File: config.mk
export PLATFORM = ihp-sg13g2
export DESIGN_NAME = dispense_sequencer
export DESIGN_NICKNAME = d
export VERILOG_FILES = /design/src/rtl/dispense_sequencer.sv
export SDC_FILE = /design/constraint.sdc
export NUM_CORES = 1
export LEC_CHECK = 0
export BUFFER_PORTS_ARGS = -buffer_cell sg13g2_buf_2
export CORE_ASPECT_RATIO = 0.6
export CORE_UTILIZATION = 30
export DETAILED_ROUTE_END_ITERATION = 7
export PLACE_DENSITY = 0.48
export SLEW_MARGIN = 20
export SYNTH_ARGS = -nofsm -noshare
export SYNTH_HDL_FRONTEND = slang
export SYNTH_SLANG_ARGS = --single-unit
File: constraint.sdc
create_clock -name CLK -period 1.45 [get_ports CLK]
set_input_delay 0.2175 -clock CLK [delete_from_list [all_inputs] [get_ports CLK]]
set_output_delay 0.2175 -clock CLK [all_outputs]
set_load 0.02 [all_outputs]
File: src/rtl/dispense_sequencer.sv
// Actuator-side dispense sequencer: latches a drink request, re-checks supplies,
// then steps heater, pump, powder valve and mixer through timed phases.
module dispense_sequencer #(
    parameter int CNT_W        = 8,
    parameter int HEAT_TIMEOUT = 200,
    parameter int POUR_CYC     = 100,
    parameter int POWDER_CYC   = 40,
    parameter int MIX_CYC      = 60
) (
    input  logic       CLK,
    input  logic       RST_N,
    input  logic       START,
    input  logic       B1,
    input  logic       B0,
    input  logic       SR,
    input  logic       SP,
    input  logic       SN,
    input  logic       A,
    input  logic       VL,
    input  logic       ACK,
    output logic       AQ,
    output logic       P,
    output logic       PP,
    output logic       M,
    output logic       BUSY,
    output logic       DONE,
    output logic       FAULT,
    output logic [1:0] ERR
);

    typedef enum logic [2:0] {
        S_IDLE, S_CHECK, S_HEAT, S_POUR, S_POWDER, S_MIX, S_DONE, S_FAULT
    } state_t;

    localparam logic [CNT_W-1:0] HEAT_LAST   = CNT_W'(HEAT_TIMEOUT - 1);
    localparam logic [CNT_W-1:0] POUR_LAST   = CNT_W'(POUR_CYC - 1);
    localparam logic [CNT_W-1:0] POWDER_LAST = CNT_W'(POWDER_CYC - 1);
    localparam logic [CNT_W-1:0] MIX_LAST    = CNT_W'(MIX_CYC - 1);

    localparam logic [1:0] E_CODE   = 2'b00;
    localparam logic [1:0] E_SUPPLY = 2'b01;
    localparam logic [1:0] E_HEAT   = 2'b10;
    localparam logic [1:0] E_CUP    = 2'b11;

    state_t             state, nxt_state;
    logic [CNT_W-1:0]   cnt, nxt_cnt;
    logic [1:0]         code, nxt_code;
    logic [1:0]         nxt_err;
    logic               nxt_aq, nxt_p, nxt_pp, nxt_m;
    logic               nxt_busy, nxt_done, nxt_fault;

    always_ff @(posedge CLK or negedge RST_N) begin
        if (!RST_N) begin
            state <= S_IDLE;
            cnt   <= '0;
            code  <= 2'b00;
            ERR   <= 2'b00;
            AQ    <= 1'b0;
            P     <= 1'b0;
            PP    <= 1'b0;
            M     <= 1'b0;
            BUSY  <= 1'b0;
            DONE  <= 1'b0;
            FAULT <= 1'b0;
        end else begin
            state <= nxt_state;
            cnt   <= nxt_cnt;
            code  <= nxt_code;
            ERR   <= nxt_err;
            AQ    <= nxt_aq;
            P     <= nxt_p;
            PP    <= nxt_pp;
            M     <= nxt_m;
            BUSY  <= nxt_busy;
            DONE  <= nxt_done;
            FAULT <= nxt_fault;
        end
    end

    // Cup removal is tested first in every timed phase so it beats both
    // phase completion and the heat timeout.
    always_comb begin
        nxt_state = state;
        nxt_cnt   = '0;
        nxt_code  = code;
        nxt_err   = ERR;
        case (state)
            S_IDLE: begin
                if (START) begin
                    nxt_code  = {B1, B0};
                    nxt_state = S_CHECK;
                end
            end
            S_CHECK: begin
                if (code == 2'b00) begin
                    nxt_state = S_FAULT;
                    nxt_err   = E_CODE;
                end else if (!SR || !SN || !A || (code != 2'b01 && !SP)) begin
                    nxt_state = S_FAULT;
                    nxt_err   = E_SUPPLY;
                end else begin
                    nxt_state = S_HEAT;
                end
            end
            S_HEAT: begin
                nxt_cnt = cnt + CNT_W'(1);
                if (!A) begin
                    nxt_state = S_FAULT;
                    nxt_err   = E_CUP;
                end else if (VL) begin
                    nxt_state = S_POUR;
                end else if (cnt == HEAT_LAST) begin
                    nxt_state = S_FAULT;
                    nxt_err   = E_HEAT;
                end
            end
            S_POUR: begin
                nxt_cnt = cnt + CNT_W'(1);
                if (!A) begin
                    nxt_state = S_FAULT;
                    nxt_err   = E_CUP;
                end else if (cnt == POUR_LAST) begin
                    nxt_state = (code == 2'b01) ? S_DONE : S_POWDER;
                end
            end
            S_POWDER: begin
                nxt_cnt = cnt + CNT_W'(1);
                if (!A) begin
                    nxt_state = S_FAULT;
                    nxt_err   = E_CUP;
                end else if (cnt == POWDER_LAST) begin
                    nxt_state = (code == 2'b10) ? S_DONE : S_MIX;
                end
            end
            S_MIX: begin
                nxt_cnt = cnt + CNT_W'(1);
                if (!A) begin
                    nxt_state = S_FAULT;
                    nxt_err   = E_CUP;
                end else if (cnt == MIX_LAST) begin
                    nxt_state = S_DONE;
                end
            end
            S_DONE: begin
                nxt_state = S_IDLE;
            end
            S_FAULT: begin
                if (ACK) begin
                    nxt_state = S_IDLE;
                    nxt_err   = 2'b00;
                end
            end
            default: begin
                nxt_state = S_IDLE;
            end
        endcase
        if (nxt_state != state) begin
            nxt_cnt = '0;
        end
    end

    // Outputs are decoded from the next state and registered, so each
    // actuator rises on exactly the edge its predecessor falls.
    always_comb begin
        nxt_aq    = (nxt_state == S_HEAT);
        nxt_p     = (nxt_state == S_POUR);
        nxt_pp    = (nxt_state == S_POWDER);
        nxt_m     = (nxt_state == S_MIX);
        nxt_busy  = !(nxt_state == S_IDLE || nxt_state == S_FAULT);
        nxt_done  = (nxt_state == S_DONE);
        nxt_fault = (nxt_state == S_FAULT);
    end

endmodule
==> results of run 1 <==
-- metrics by stage --
stage	instance area (um^2)	util (%)	setup slack, ps	power, mW	std cells
after CTS	2660	36.1	74.9	2.44	182
after global placement	2580	35.0	151	2.16	175
after global routing	2690	36.5	2.12	2.60	182
after floorplan	2390	-	225	1.92	150
after detailed placement	2580	35.0	108	2.16	175
final	2690	36.5	80.5	2.44	182
-- logic make-up (layout without fill, tap and decap cells) --
logic type      Yosys count  after routing  share of synthesized area (%)
compound gates           23             23                           10.5
xor+xnor                  5              5                           3.04
buf+inv                  19             51                           6.75
flops                    22             22                           45.1
mux                       6              6                           4.55
simple gates             75             75                           30.0
-- synth_stat cells --
cell,count
nor2_1,7
nand2b_1,9
or3_1,1
and3_1,2
or2_2,1
inv_2,1
a221oi_1,4
nand3_1,4
nor4_2,3
nor2b_1,4
nor3_1,15
xnor2_1,3
and2_1,9
o21ai_1,8
a21oi_1,3
or2_1,2
dfrbpq_1,22
mux2_1,6
nand2_1,9
inv_1,11
nand4_1,5
xor2_1,2
a21o_2,1
nor4_1,4
a21oi_2,1
buf_4,3
buf_2,3
buf_8,1
a22oi_1,6
-- flip-flops by register name (all words and copies together) (netlist names) --
register and count:
AQ 1, BUSY 1, DONE 1, ERR 2, FAULT 1, M 1, P 1, PP 1
cnt 8, code 2, state 3
-- cell type report --
cell class	count	area, um^2
clock inverters	2	10.9
fillers	487	4680
repair buffers	32	283
flip-flops and latches	22	1080
multi-input cells	109	1180
clock buffers	5	72.6
inverters	12	67.1
-- cell usage in the layout, fill, tap and decap left out, drive strengths merged --
master and count:
a21o 1, a21oi 4, a221oi 4, a22oi 6
and2 9, and3 2, buf 37, dfrbpq 22
inv 14, mux2 6, nand2 9, nand2b 9
nand3 4, nand4 5, nor2 7, nor2b 4
nor3 15, nor4 7, o21ai 8, or2 3
or3 1, xnor2 3, xor2 2
-- worst min path at each step --
stage / end
after floorplan: cnt[0]$_DFF_PN0_
after global placement: ERR[1]$_DFFE_PN0P_
after detailed placement: ERR[1]$_DFFE_PN0P_
after CTS: code[1]$_DFFE_PN0P_
after global routing: code[1]$_DFFE_PN0P_
final: code[1]$_DFFE_PN0P_
-- metal layers --
layer	track usage, %	up-vias
Metal1	-	608
Metal2	8.99	547
Metal3	8.98	16
Metal4	0	0
Metal5	0	-
-- where the power goes --
part | internal (mW) | total, mW | switching, mW
logic | 0.435 | 0.990 | 0.555
registers | 1.08 | 1.18 | 0.0981
clock network | 0.131 | 0.273 | 0.142
-- repair_timing --
action | CTS | global route
setup buffers | 0 | 0
hold endpoints to repair | 0 | 0
setup endpoints to repair | 0 | 7
gates resized for setup | 0 | 4
==> summary.txt, run 1 <==
Status
  – Status: completed

Critical path
  – Setup slack, reg-to-reg: 80 ps
  – R2R Path Start: cnt[3]$_DFF_PN0_
  – Crit path max fanout: 7
  – Setup crit start kind: register
  – Cell breakdown of the critical path: or2_2 -> nor4_2 -> a21o_2 -> nand4_1 -> buf_1 -> nand2b_1 -> mux2_1
  – R2r worst-path depth: 7
  – Stages on worst setup path: 7
  – WP data arrival: 1450 ps
  – CP max stage delay: 210 ps
  – Critical Path End Type: register
  – WP data required: 1530 ps
  – Buf/Inv on CP: 1
  – Crit Path Category: reg -> reg
  – Worst Setup SP: cnt[3]$_DFF_PN0_
  – Reg2Reg Capture Point: BUSY$_DFF_PN0_
  – CP top delay family: simple AND/OR/NAND/NOR gates
  – CP endpoint: BUSY$_DFF_PN0_
  – Slowest cell on the critical path: dfrbpq_1

Yosys
  – Yosys top cell by area: dfrbpq_1
  – Mapped Avg Cell Area: 15.9 um^2
  – Area of the mapped netlist: 2390 um^2
  – Synth warnings: 1
  – Syn Inst Count: 150
  – Syn_nets: 161
  – Seq/Total Area, Yosys: 45.1%
  – Netlist cell types: 29
  – Top cell type's share of synthesized area: 45.1%
  – Largest cells by area after synthesis: dfrbpq_1 (45%), nor3_1 (5.7%), mux2_1 (4.6%)
  – Yosys reg bits: 22

Clocking
  – Clock Path Buffers: 2
  – Reg clk slew, reported paths: 50 ps
  – Root Driver: buf_4
  – H-tree lvl count: 2
  – Worst-Skew Late Latency: 190 ps
  – CTS Buf Count: 5
  – CTS tree: done
  – Clock Sinks: 22
  – Cts hold-fix bufs: 0

STA
  – Final period util: 94.4%
  – Max Transition Viols Final: 0
  – Worst Tran Pin Value: 234 ps
  – Total negative slack: 0 ps
  – Clk_skew: 6.05 ps
  – Final hold violation count: 0
  – RSZ-0062 raised after global routing: no
  – Max Freq: 730 MHz
  – Setup-failing EPs final: 0
  – Max-fanout violation count: 0
  – Worst hold margin: 213 ps
  – Final min period: 1370 ps
  – Slew HR: 90.7%

Placed design
  – Final HPWL DP: 3950 um
  – Gpl congestion: 0.499
  – Input/output buffers: 19

Flow run
  – Max cap viols: 0

Min path
  – Worst hold path class: in -> reg
  – WHS Path Cells: 2
  – Hold Startpoint: B1

Cells and area
  – Layout cell share with drive strength beyond 1: 19.8%
  – Layout net count: 193
  – ANT cells: 0
  – Area delta synth->final: 12.4%

Die
  – Die Span X: 150 um
  – Core footprint: 7370 um^2
  – Height of the die: 104 um
  – Initial Util: 32.4%
  – Tap Count: 0
  – I/O pin total: 20
  – Die area: 15,700 um^2
  – Rows: 17

Global routing
  – Grt ovf: 0
  – GRT Overall Usage: 4.51%
  – Vias in the first global route: 1,225
  – Initial antenna violation count: 0
  – First-pass GRT wire length: 7800 um
  – Largest net degree at the start of global routing: 9

Route
  – Number of remaining DRC errors: 0
  – Detailed Route WL: 4880 um
  – Wire length on Metal3: 2670 um
  – WL Metal2: 2150 um
  – Routed wl Metal4: 64 um
  – Pre-antenna DRT Iters: 4
  – Starting DRT DRC Count: 81
  – Top Layer Used: Metal4
  – Routed vias: 1,171
  – Final antenna-violating net count: 0
  – Routed WL per cell: 26.8 um
  – Vias/cell: 6.43

Power and ir drop
  – VDD IR max: 7480 uV
  – Pwr Density: 907 nW/um^2
  – Leak: 301 nW
Power figures use the tool's default switching activity.
==> run 2, diff against run 1 <==
Clock period 1.45 ns to 1.7 ns, I/O delays scaled along.
==> run 2 against run 1 <==
Against the previous run: worst setup slack gained 140 ps; sequential cell count unchanged; die area unchanged; sequential power is 16% lower; routed wire length decreased by 3.2%; critical endpoint unchanged.
==> summary.txt, run 2 (synthesis results as in run 1) <==
Route
  – Starting DRT DRC Count: 101 (+25%)
  – Detailed Route WL: 4730 um (-3.2%)
  – Final antenna-violating net count: 0 (unchanged)
  – Vias/cell: 6.45 (+0.28%)
  – Routed vias: 1,142 (-2.5%)
  – WL Metal2: 2110 um (-2.2%)
  – Top Layer Used: Metal4
  – Number of remaining DRC errors: 0 (unchanged)
  – Routed wl Metal4: 27 um (-58%)
  – Wire length on Metal3: 2600 um (-2.6%)
  – Routed WL per cell: 26.7 um (-0.44%)
  – Pre-antenna DRT Iters: 2 (-2)

STA
  – Max-fanout violation count: 0 (unchanged)
  – Final period util: 87.1% (-7.3 points)
  – Final hold violation count: 0 (unchanged)
  – Setup-failing EPs final: 0 (unchanged)
  – Max Transition Viols Final: 0 (unchanged)
  – Total negative slack: 0 ps (unchanged)
  – RSZ-0062 raised after global routing: no
  – Final min period: 1480 ps (+112 ps)
  – Max Freq: 675 MHz (-7.5%)
  – Clk_skew: 8.22 ps (+2.17 ps)
  – Final worst setup slack: 219 ps (+138 ps)
  – Slew HR: 86.0% (-4.7 points)
  – Worst Tran Pin Value: 352 ps (+118 ps)
  – Worst hold margin: 253 ps (+40.1 ps)

Cells and area
  – Post-Route Utilization: 35.4% (-1.0 points)
  – Layout net count: 188 (-2.6%)
  – ANT cells: 0 (unchanged)
  – Leading cell type in the layout, fill and taps excluded: dfrbpq_1
  – Area delta synth->final: 9.18%
  – Reg with most FFs: cnt
  – Commonest non-fill, non-tap cells in the layout: dfrbpq_1 (22), buf_2 (19), nor3_1 (15)
  – Filler cells: 493 (+1.2%)
  – Multi-input gate area: 1150 um^2 (-2.0%)
  – Largest registers: cnt x8, state x3
  – Max reg flops: 8 (unchanged)
  – FF/Latch Area: 1080 um^2 (unchanged)
  – Layout cell share with drive strength beyond 1: 17.5% (-2.3 points)

Die
  – Height of the die: 104 um (unchanged)
  – Tap Count: 0 (unchanged)
  – Rows: 17 (unchanged)
  – Core footprint: 7370 um^2 (unchanged)
  – Initial Util: 32.4% (unchanged)
  – Die Span X: 150 um (unchanged)
  – I/O pin total: 20 (unchanged)
  – Die area: 15,700 um^2 (unchanged)

Critical path
  – Critical Path End Type: register
  – Cell breakdown of the critical path: mux2_1 -> nand4_1 -> a22oi_1 -> nand4_1 -> buf_1 -> nand2b_1 -> mux2_1
  – R2R Path Start: code[1]$_DFFE_PN0P_
  – Slowest cell on the critical path: nand4_1
  – CP max stage delay: 270 ps (+60 ps)
  – Crit path max fanout: 7 (unchanged)
  – Buf/Inv on CP: 1 (unchanged)
  – WP data required: 1780 ps (+250 ps)
  – Setup crit start kind: register
  – Worst Setup SP: code[1]$_DFFE_PN0P_
  – CP top delay family: simple AND/OR/NAND/NOR gates
  – Crit Path Category: reg -> reg
  – WP data arrival: 1560 ps (+110 ps)

Clocking
  – CTS tree: done
  – CTS Buf Count: 5 (unchanged)
  – Clock Sinks: 22 (unchanged)
  – Cts hold-fix bufs: 0 (unchanged)
  – Worst-Skew Late Latency: 200 ps (about the same)
  – Post-CTS Setup Repair Bufs: 0 (unchanged)
  – H-tree lvl count: 2 (unchanged)
  – Reg clk slew, reported paths: 50 ps (about the same)
  – Root Driver: buf_4
  – Post-CTS resize count: 0 (unchanged)
  – Clock Path Buffers: 2 (unchanged)

Power and ir drop
  – Pwr Density: 773 nW/um^2 (-15%)
  – Leak: 305 nW (+1.3%)
  – VDD IR max: 4910 uV (-34%)

Min path
  – Hold Startpoint: B0
  – Worst hold path class: in -> reg

Global routing
  – Grt ovf: 0 (unchanged)
  – First-pass GRT wire length: 7770 um (-0.37%)
  – Vias in the first global route: 1,261 (+2.9%)
  – Largest net degree at the start of global routing: 9 (unchanged)
  – GRT Overall Usage: 4.47% (-0.039 points)
  – Initial antenna violation count: 0 (unchanged)

Flow run
  – Max cap viols: 0 (unchanged)

Placed design
  – Final HPWL DP: 3720 um (-5.8%)
  – Gpl congestion: 0.489 (-2.1%)
  – Dpl ws: 245 ps (+137 ps)
  – Input/output buffers: 19 (unchanged)

Status
  – Status: completed
## run 2: cell types whose count changed in the layout (fill, tap and decap cells not counted), sizes merged
cell,before,now
buf,37,32
## run 2: routing by layer
metal   track usage [%]  vias to the layer above
Metal1                -                      599
Metal2             9.26                      532
Metal3             8.64                       11
Metal4                0                        0
Metal5                0                        -
## run 2: worst reg2reg max path, delay by kind of cell (launching register included)
family | cells | stage delay, ps
buffers and inverters | 1 | 160
and+or+nand+nor | 3 | 550
muxes | 2 | 270
AOI/OAI and AO/OA | 1 | 160
DFF | 1 | 230
## run 2: cell type report
cell class	instances	area share (%)
clock buffer	5	2.78
sequential	22	41.3
clock inverter	2	0.417
multi-input combinational	109	44.1
timing repair buffer	27	8.83
inverter	12	2.57
## run 2: path summary, 6_finish.rpt
| kind | cells past startpoint | slack [ps] | endpoint |
|---|---|---|---|
| setup / recovery | 7 | 220 | BUSY$_DFF_PN0_ |
| max in group asynchronous | 2 | 1070 | ERR[1]$_DFFE_PN0P_ |
| hold reg to reg | 2 | 300 | ERR[1]$_DFFE_PN0P_ |
| setup reg to reg | 7 | 220 | BUSY$_DFF_PN0_ |
| hold / removal | 2 | 250 | code[0]$_DFFE_PN0P_ |
| min in group asynchronous | 1 | 310 | code[1]$_DFFE_PN0P_ |
## run 2: stage by stage
| step | cells | cell area (um^2) | total power [mW] |
|---|---|---|---|
| 5_1_grt | 177 | 2610 | 2.15 |
| 4_1_cts | 177 | 2610 | 2.02 |
| 3_3_place_gp | 170 | 2530 | 1.79 |
| 3_5_place_dp | 170 | 2530 | 1.78 |
| 2_1_floorplan | 150 | 2390 | 1.63 |
| 6_report | 177 | 2610 | 2.02 |
## run 2: where the power goes
part           internal [mW]  total [mW]  switching, mW
combinational          0.329       0.787          0.458
clock                  0.112       0.238          0.126
sequential             0.918       0.994         0.0755
total                   1.36        2.02          0.659
==> run 3, diff against run 2 <==
Clock period 1.7 ns to 1.6 ns, I/O delays scaled along.
==> run 3 against run 2 <==
Against the previous run: sequential power rose by 7%; die area did not move; worst setup slack got worse by 120 ps; clock skew fell by 2.0 ps; worst hold slack got worse by 17 ps; cell count rose by 0.56%; critical endpoint is now cnt[1]$_DFF_PN0_; highest routed layer is now Metal5.
==> summary.txt, run 3 (synthesis results as in run 1) <==
Cells and area
  – Layout net count: 189 (+0.53%)
  – Reg with most FFs: cnt
  – ANT cells: 0 (unchanged)
  – Leading cell type in the layout, fill and taps excluded: dfrbpq_1
  – Fin area: 2620 um^2 (+0.28%)
  – Area delta synth->final: 9.48%
  – Largest registers: cnt x8, state x3
  – Layout cell share with drive strength beyond 1: 17.4% (-0.098 points)
  – Max reg flops: 8 (unchanged)
  – Commonest non-fill, non-tap cells in the layout: dfrbpq_1 (22), buf_2 (19), nor3_1 (15)

Clocking
  – Cts hold-fix bufs: 0 (unchanged)
  – Post-CTS resize count: 0 (unchanged)
  – CTS tree: done
  – H-tree lvl count: 2 (unchanged)
  – Clock Path Buffers: 2 (unchanged)
  – Worst-Skew Late Latency: 200 ps (about the same)
  – CTS Buf Count: 5 (unchanged)
  – Reg clk slew, reported paths: 50 ps (about the same)
  – Root Driver: buf_4
  – Clock Sinks: 22 (unchanged)

Route
  – Starting DRT DRC Count: 126 (+25%)
  – Number of remaining DRC errors: 0 (unchanged)
  – Routed vias: 1,166 (+2.1%)
  – Routed WL per cell: 27.0 um (+1.0%)
  – Vias/cell: 6.55 (+1.5%)
  – Detailed Route WL: 4800 um (+1.6%)
  – Pre-antenna DRT Iters: 4 (+2)
  – Final antenna-violating net count: 0 (unchanged)

Critical path
  – R2r worst-path depth: 6 (-1)
  – Crit path max fanout: 8 (+1)
  – CP top delay family: simple AND/OR/NAND/NOR gates
  – WP data required: 1650 ps (-130 ps)
  – Stages on worst setup path: 6 (-1)
  – WP data arrival: 1550 ps (about the same)
  – Cell breakdown of the critical path: mux2_1 -> nand4_1 -> a22oi_1 -> nand4_1 -> and2_1 -> nor4_2
  – CP max stage delay: 260 ps (about the same)
  – Slowest cell on the critical path: nand4_1
  – Setup crit start kind: register
  – Most frequent cell on the critical path: nand4_1
  – Buf/Inv on CP: 0 (-1)
  – Crit Path Category: reg -> reg
  – Critical Path End Type: register

Global routing
  – Grt ovf: 0 (unchanged)
  – Initial antenna violation count: 0 (unchanged)
  – Largest net degree at the start of global routing: 9 (unchanged)
  – First-pass GRT wire length: 7750 um (-0.27%)
  – GRT Overall Usage: 4.46% (-0.0064 points)
  – Vias in the first global route: 1,275 (+1.1%)

Power and ir drop
  – Pwr Density: 826 nW/um^2 (+6.8%)
  – Leak: 305 nW (+0.30%)
  – VDD IR max: 7860 uV (+60%)

STA
  – Final period util: 93.7% (+6.5 points)
  – Max-fanout violation count: 0 (unchanged)
  – Max Transition Viols Final: 0 (unchanged)
  – Slew HR: 85.0% (-0.96 points)
  – Total negative slack: 0 ps (unchanged)
  – Final min period: 1500 ps (+17.7 ps)
  – Worst hold margin: 237 ps (-16.8 ps)
  – Final hold violation count: 0 (unchanged)
  – Clk_skew: 6.27 ps (-1.95 ps)
  – Max Freq: 667 MHz (-1.2%)
  – Worst Tran Pin Value: 376 ps (+24.0 ps)
  – RSZ-0062 raised after global routing: no
  – Setup-failing EPs final: 0 (unchanged)

Die
  – I/O pin total: 20 (unchanged)
  – Tap Count: 0 (unchanged)
  – Rows: 17 (unchanged)
  – Die Span X: 150 um (unchanged)
  – Die area: 15,700 um^2 (unchanged)
  – Height of the die: 104 um (unchanged)
  – Initial Util: 32.4% (unchanged)
  – Core footprint: 7370 um^2 (unchanged)

Placed design
  – Input/output buffers: 19 (unchanged)
  – Final HPWL DP: 3790 um (+2.0%)
  – DP Area: 2530 um^2 (+0.29%)
  – Gpl congestion: 0.489 (about the same)

Status
  – Status: completed

Min path
  – WHS Path Cells: 2 (unchanged)
  – Worst hold path class: in -> reg

Flow run
  – Max cap viols: 0 (unchanged)
-- run 3: repair_timing --
item	4_1_cts	5_1_grt
endpoints found under the hold margin	0	0
endpoints found under the setup margin	0	1
setup buffers	0	0
-- run 3: metal layers --
layer / wire [um] / global-route usage [%] / vias up
Metal1: - / - / 598
Metal2: 2140 / 9.23 / 550
Metal3: 2620 / 8.64 / 16
Metal4: 29 / 0 / 2
Metal5: 10 / 0 / -
-- run 3: cell type report --
cell class              count  area (um^2)
clock inverters             2         10.9
multi-input cells         109         1150
repair buffers             28          238
clock buffers               5         72.6
inverters                  12         67.1
fillers                   487         4750
flip-flops and latches     22         1080
-- run 3: final timing paths --
| kind | start | to | slack (ps) |
|---|---|---|---|
| setup / recovery | code[1]$_DFFE_PN0P_ | cnt[1]$_DFF_PN0_ | 100 |
| hold / removal | B1 | code[1]$_DFFE_PN0P_ | 240 |
| setup reg to reg | code[1]$_DFFE_PN0P_ | cnt[1]$_DFF_PN0_ | 100 |
| hold reg to reg | ERR[1]$_DFFE_PN0P_ | ERR[1]$_DFFE_PN0P_ | 320 |
| max in group asynchronous | RST_N | cnt[2]$_DFF_PN0_ | 950 |
| min in group asynchronous | RST_N | code[0]$_DFFE_PN0P_ | 290 |
-- run 3: through the flow --
stage               util [%]  total power [mW]  std cells  setup slack, ps
finish                  35.5              2.16        178              101
global route            35.5              2.30        178             2.32
CTS                     35.5              2.15        178              131
detailed placement      34.4              1.90        171              138
global placement        34.4              1.91        171              140
floorplan                  -              1.74        150              375
-- run 3: report_power, final --
| part | total (mW) | internal (mW) | switching [mW] |
|---|---|---|---|
| Clock | 0.250 | 0.119 | 0.130 |
| Sequential | 1.06 | 0.976 | 0.0860 |
| Combinational | 0.849 | 0.353 | 0.497 |
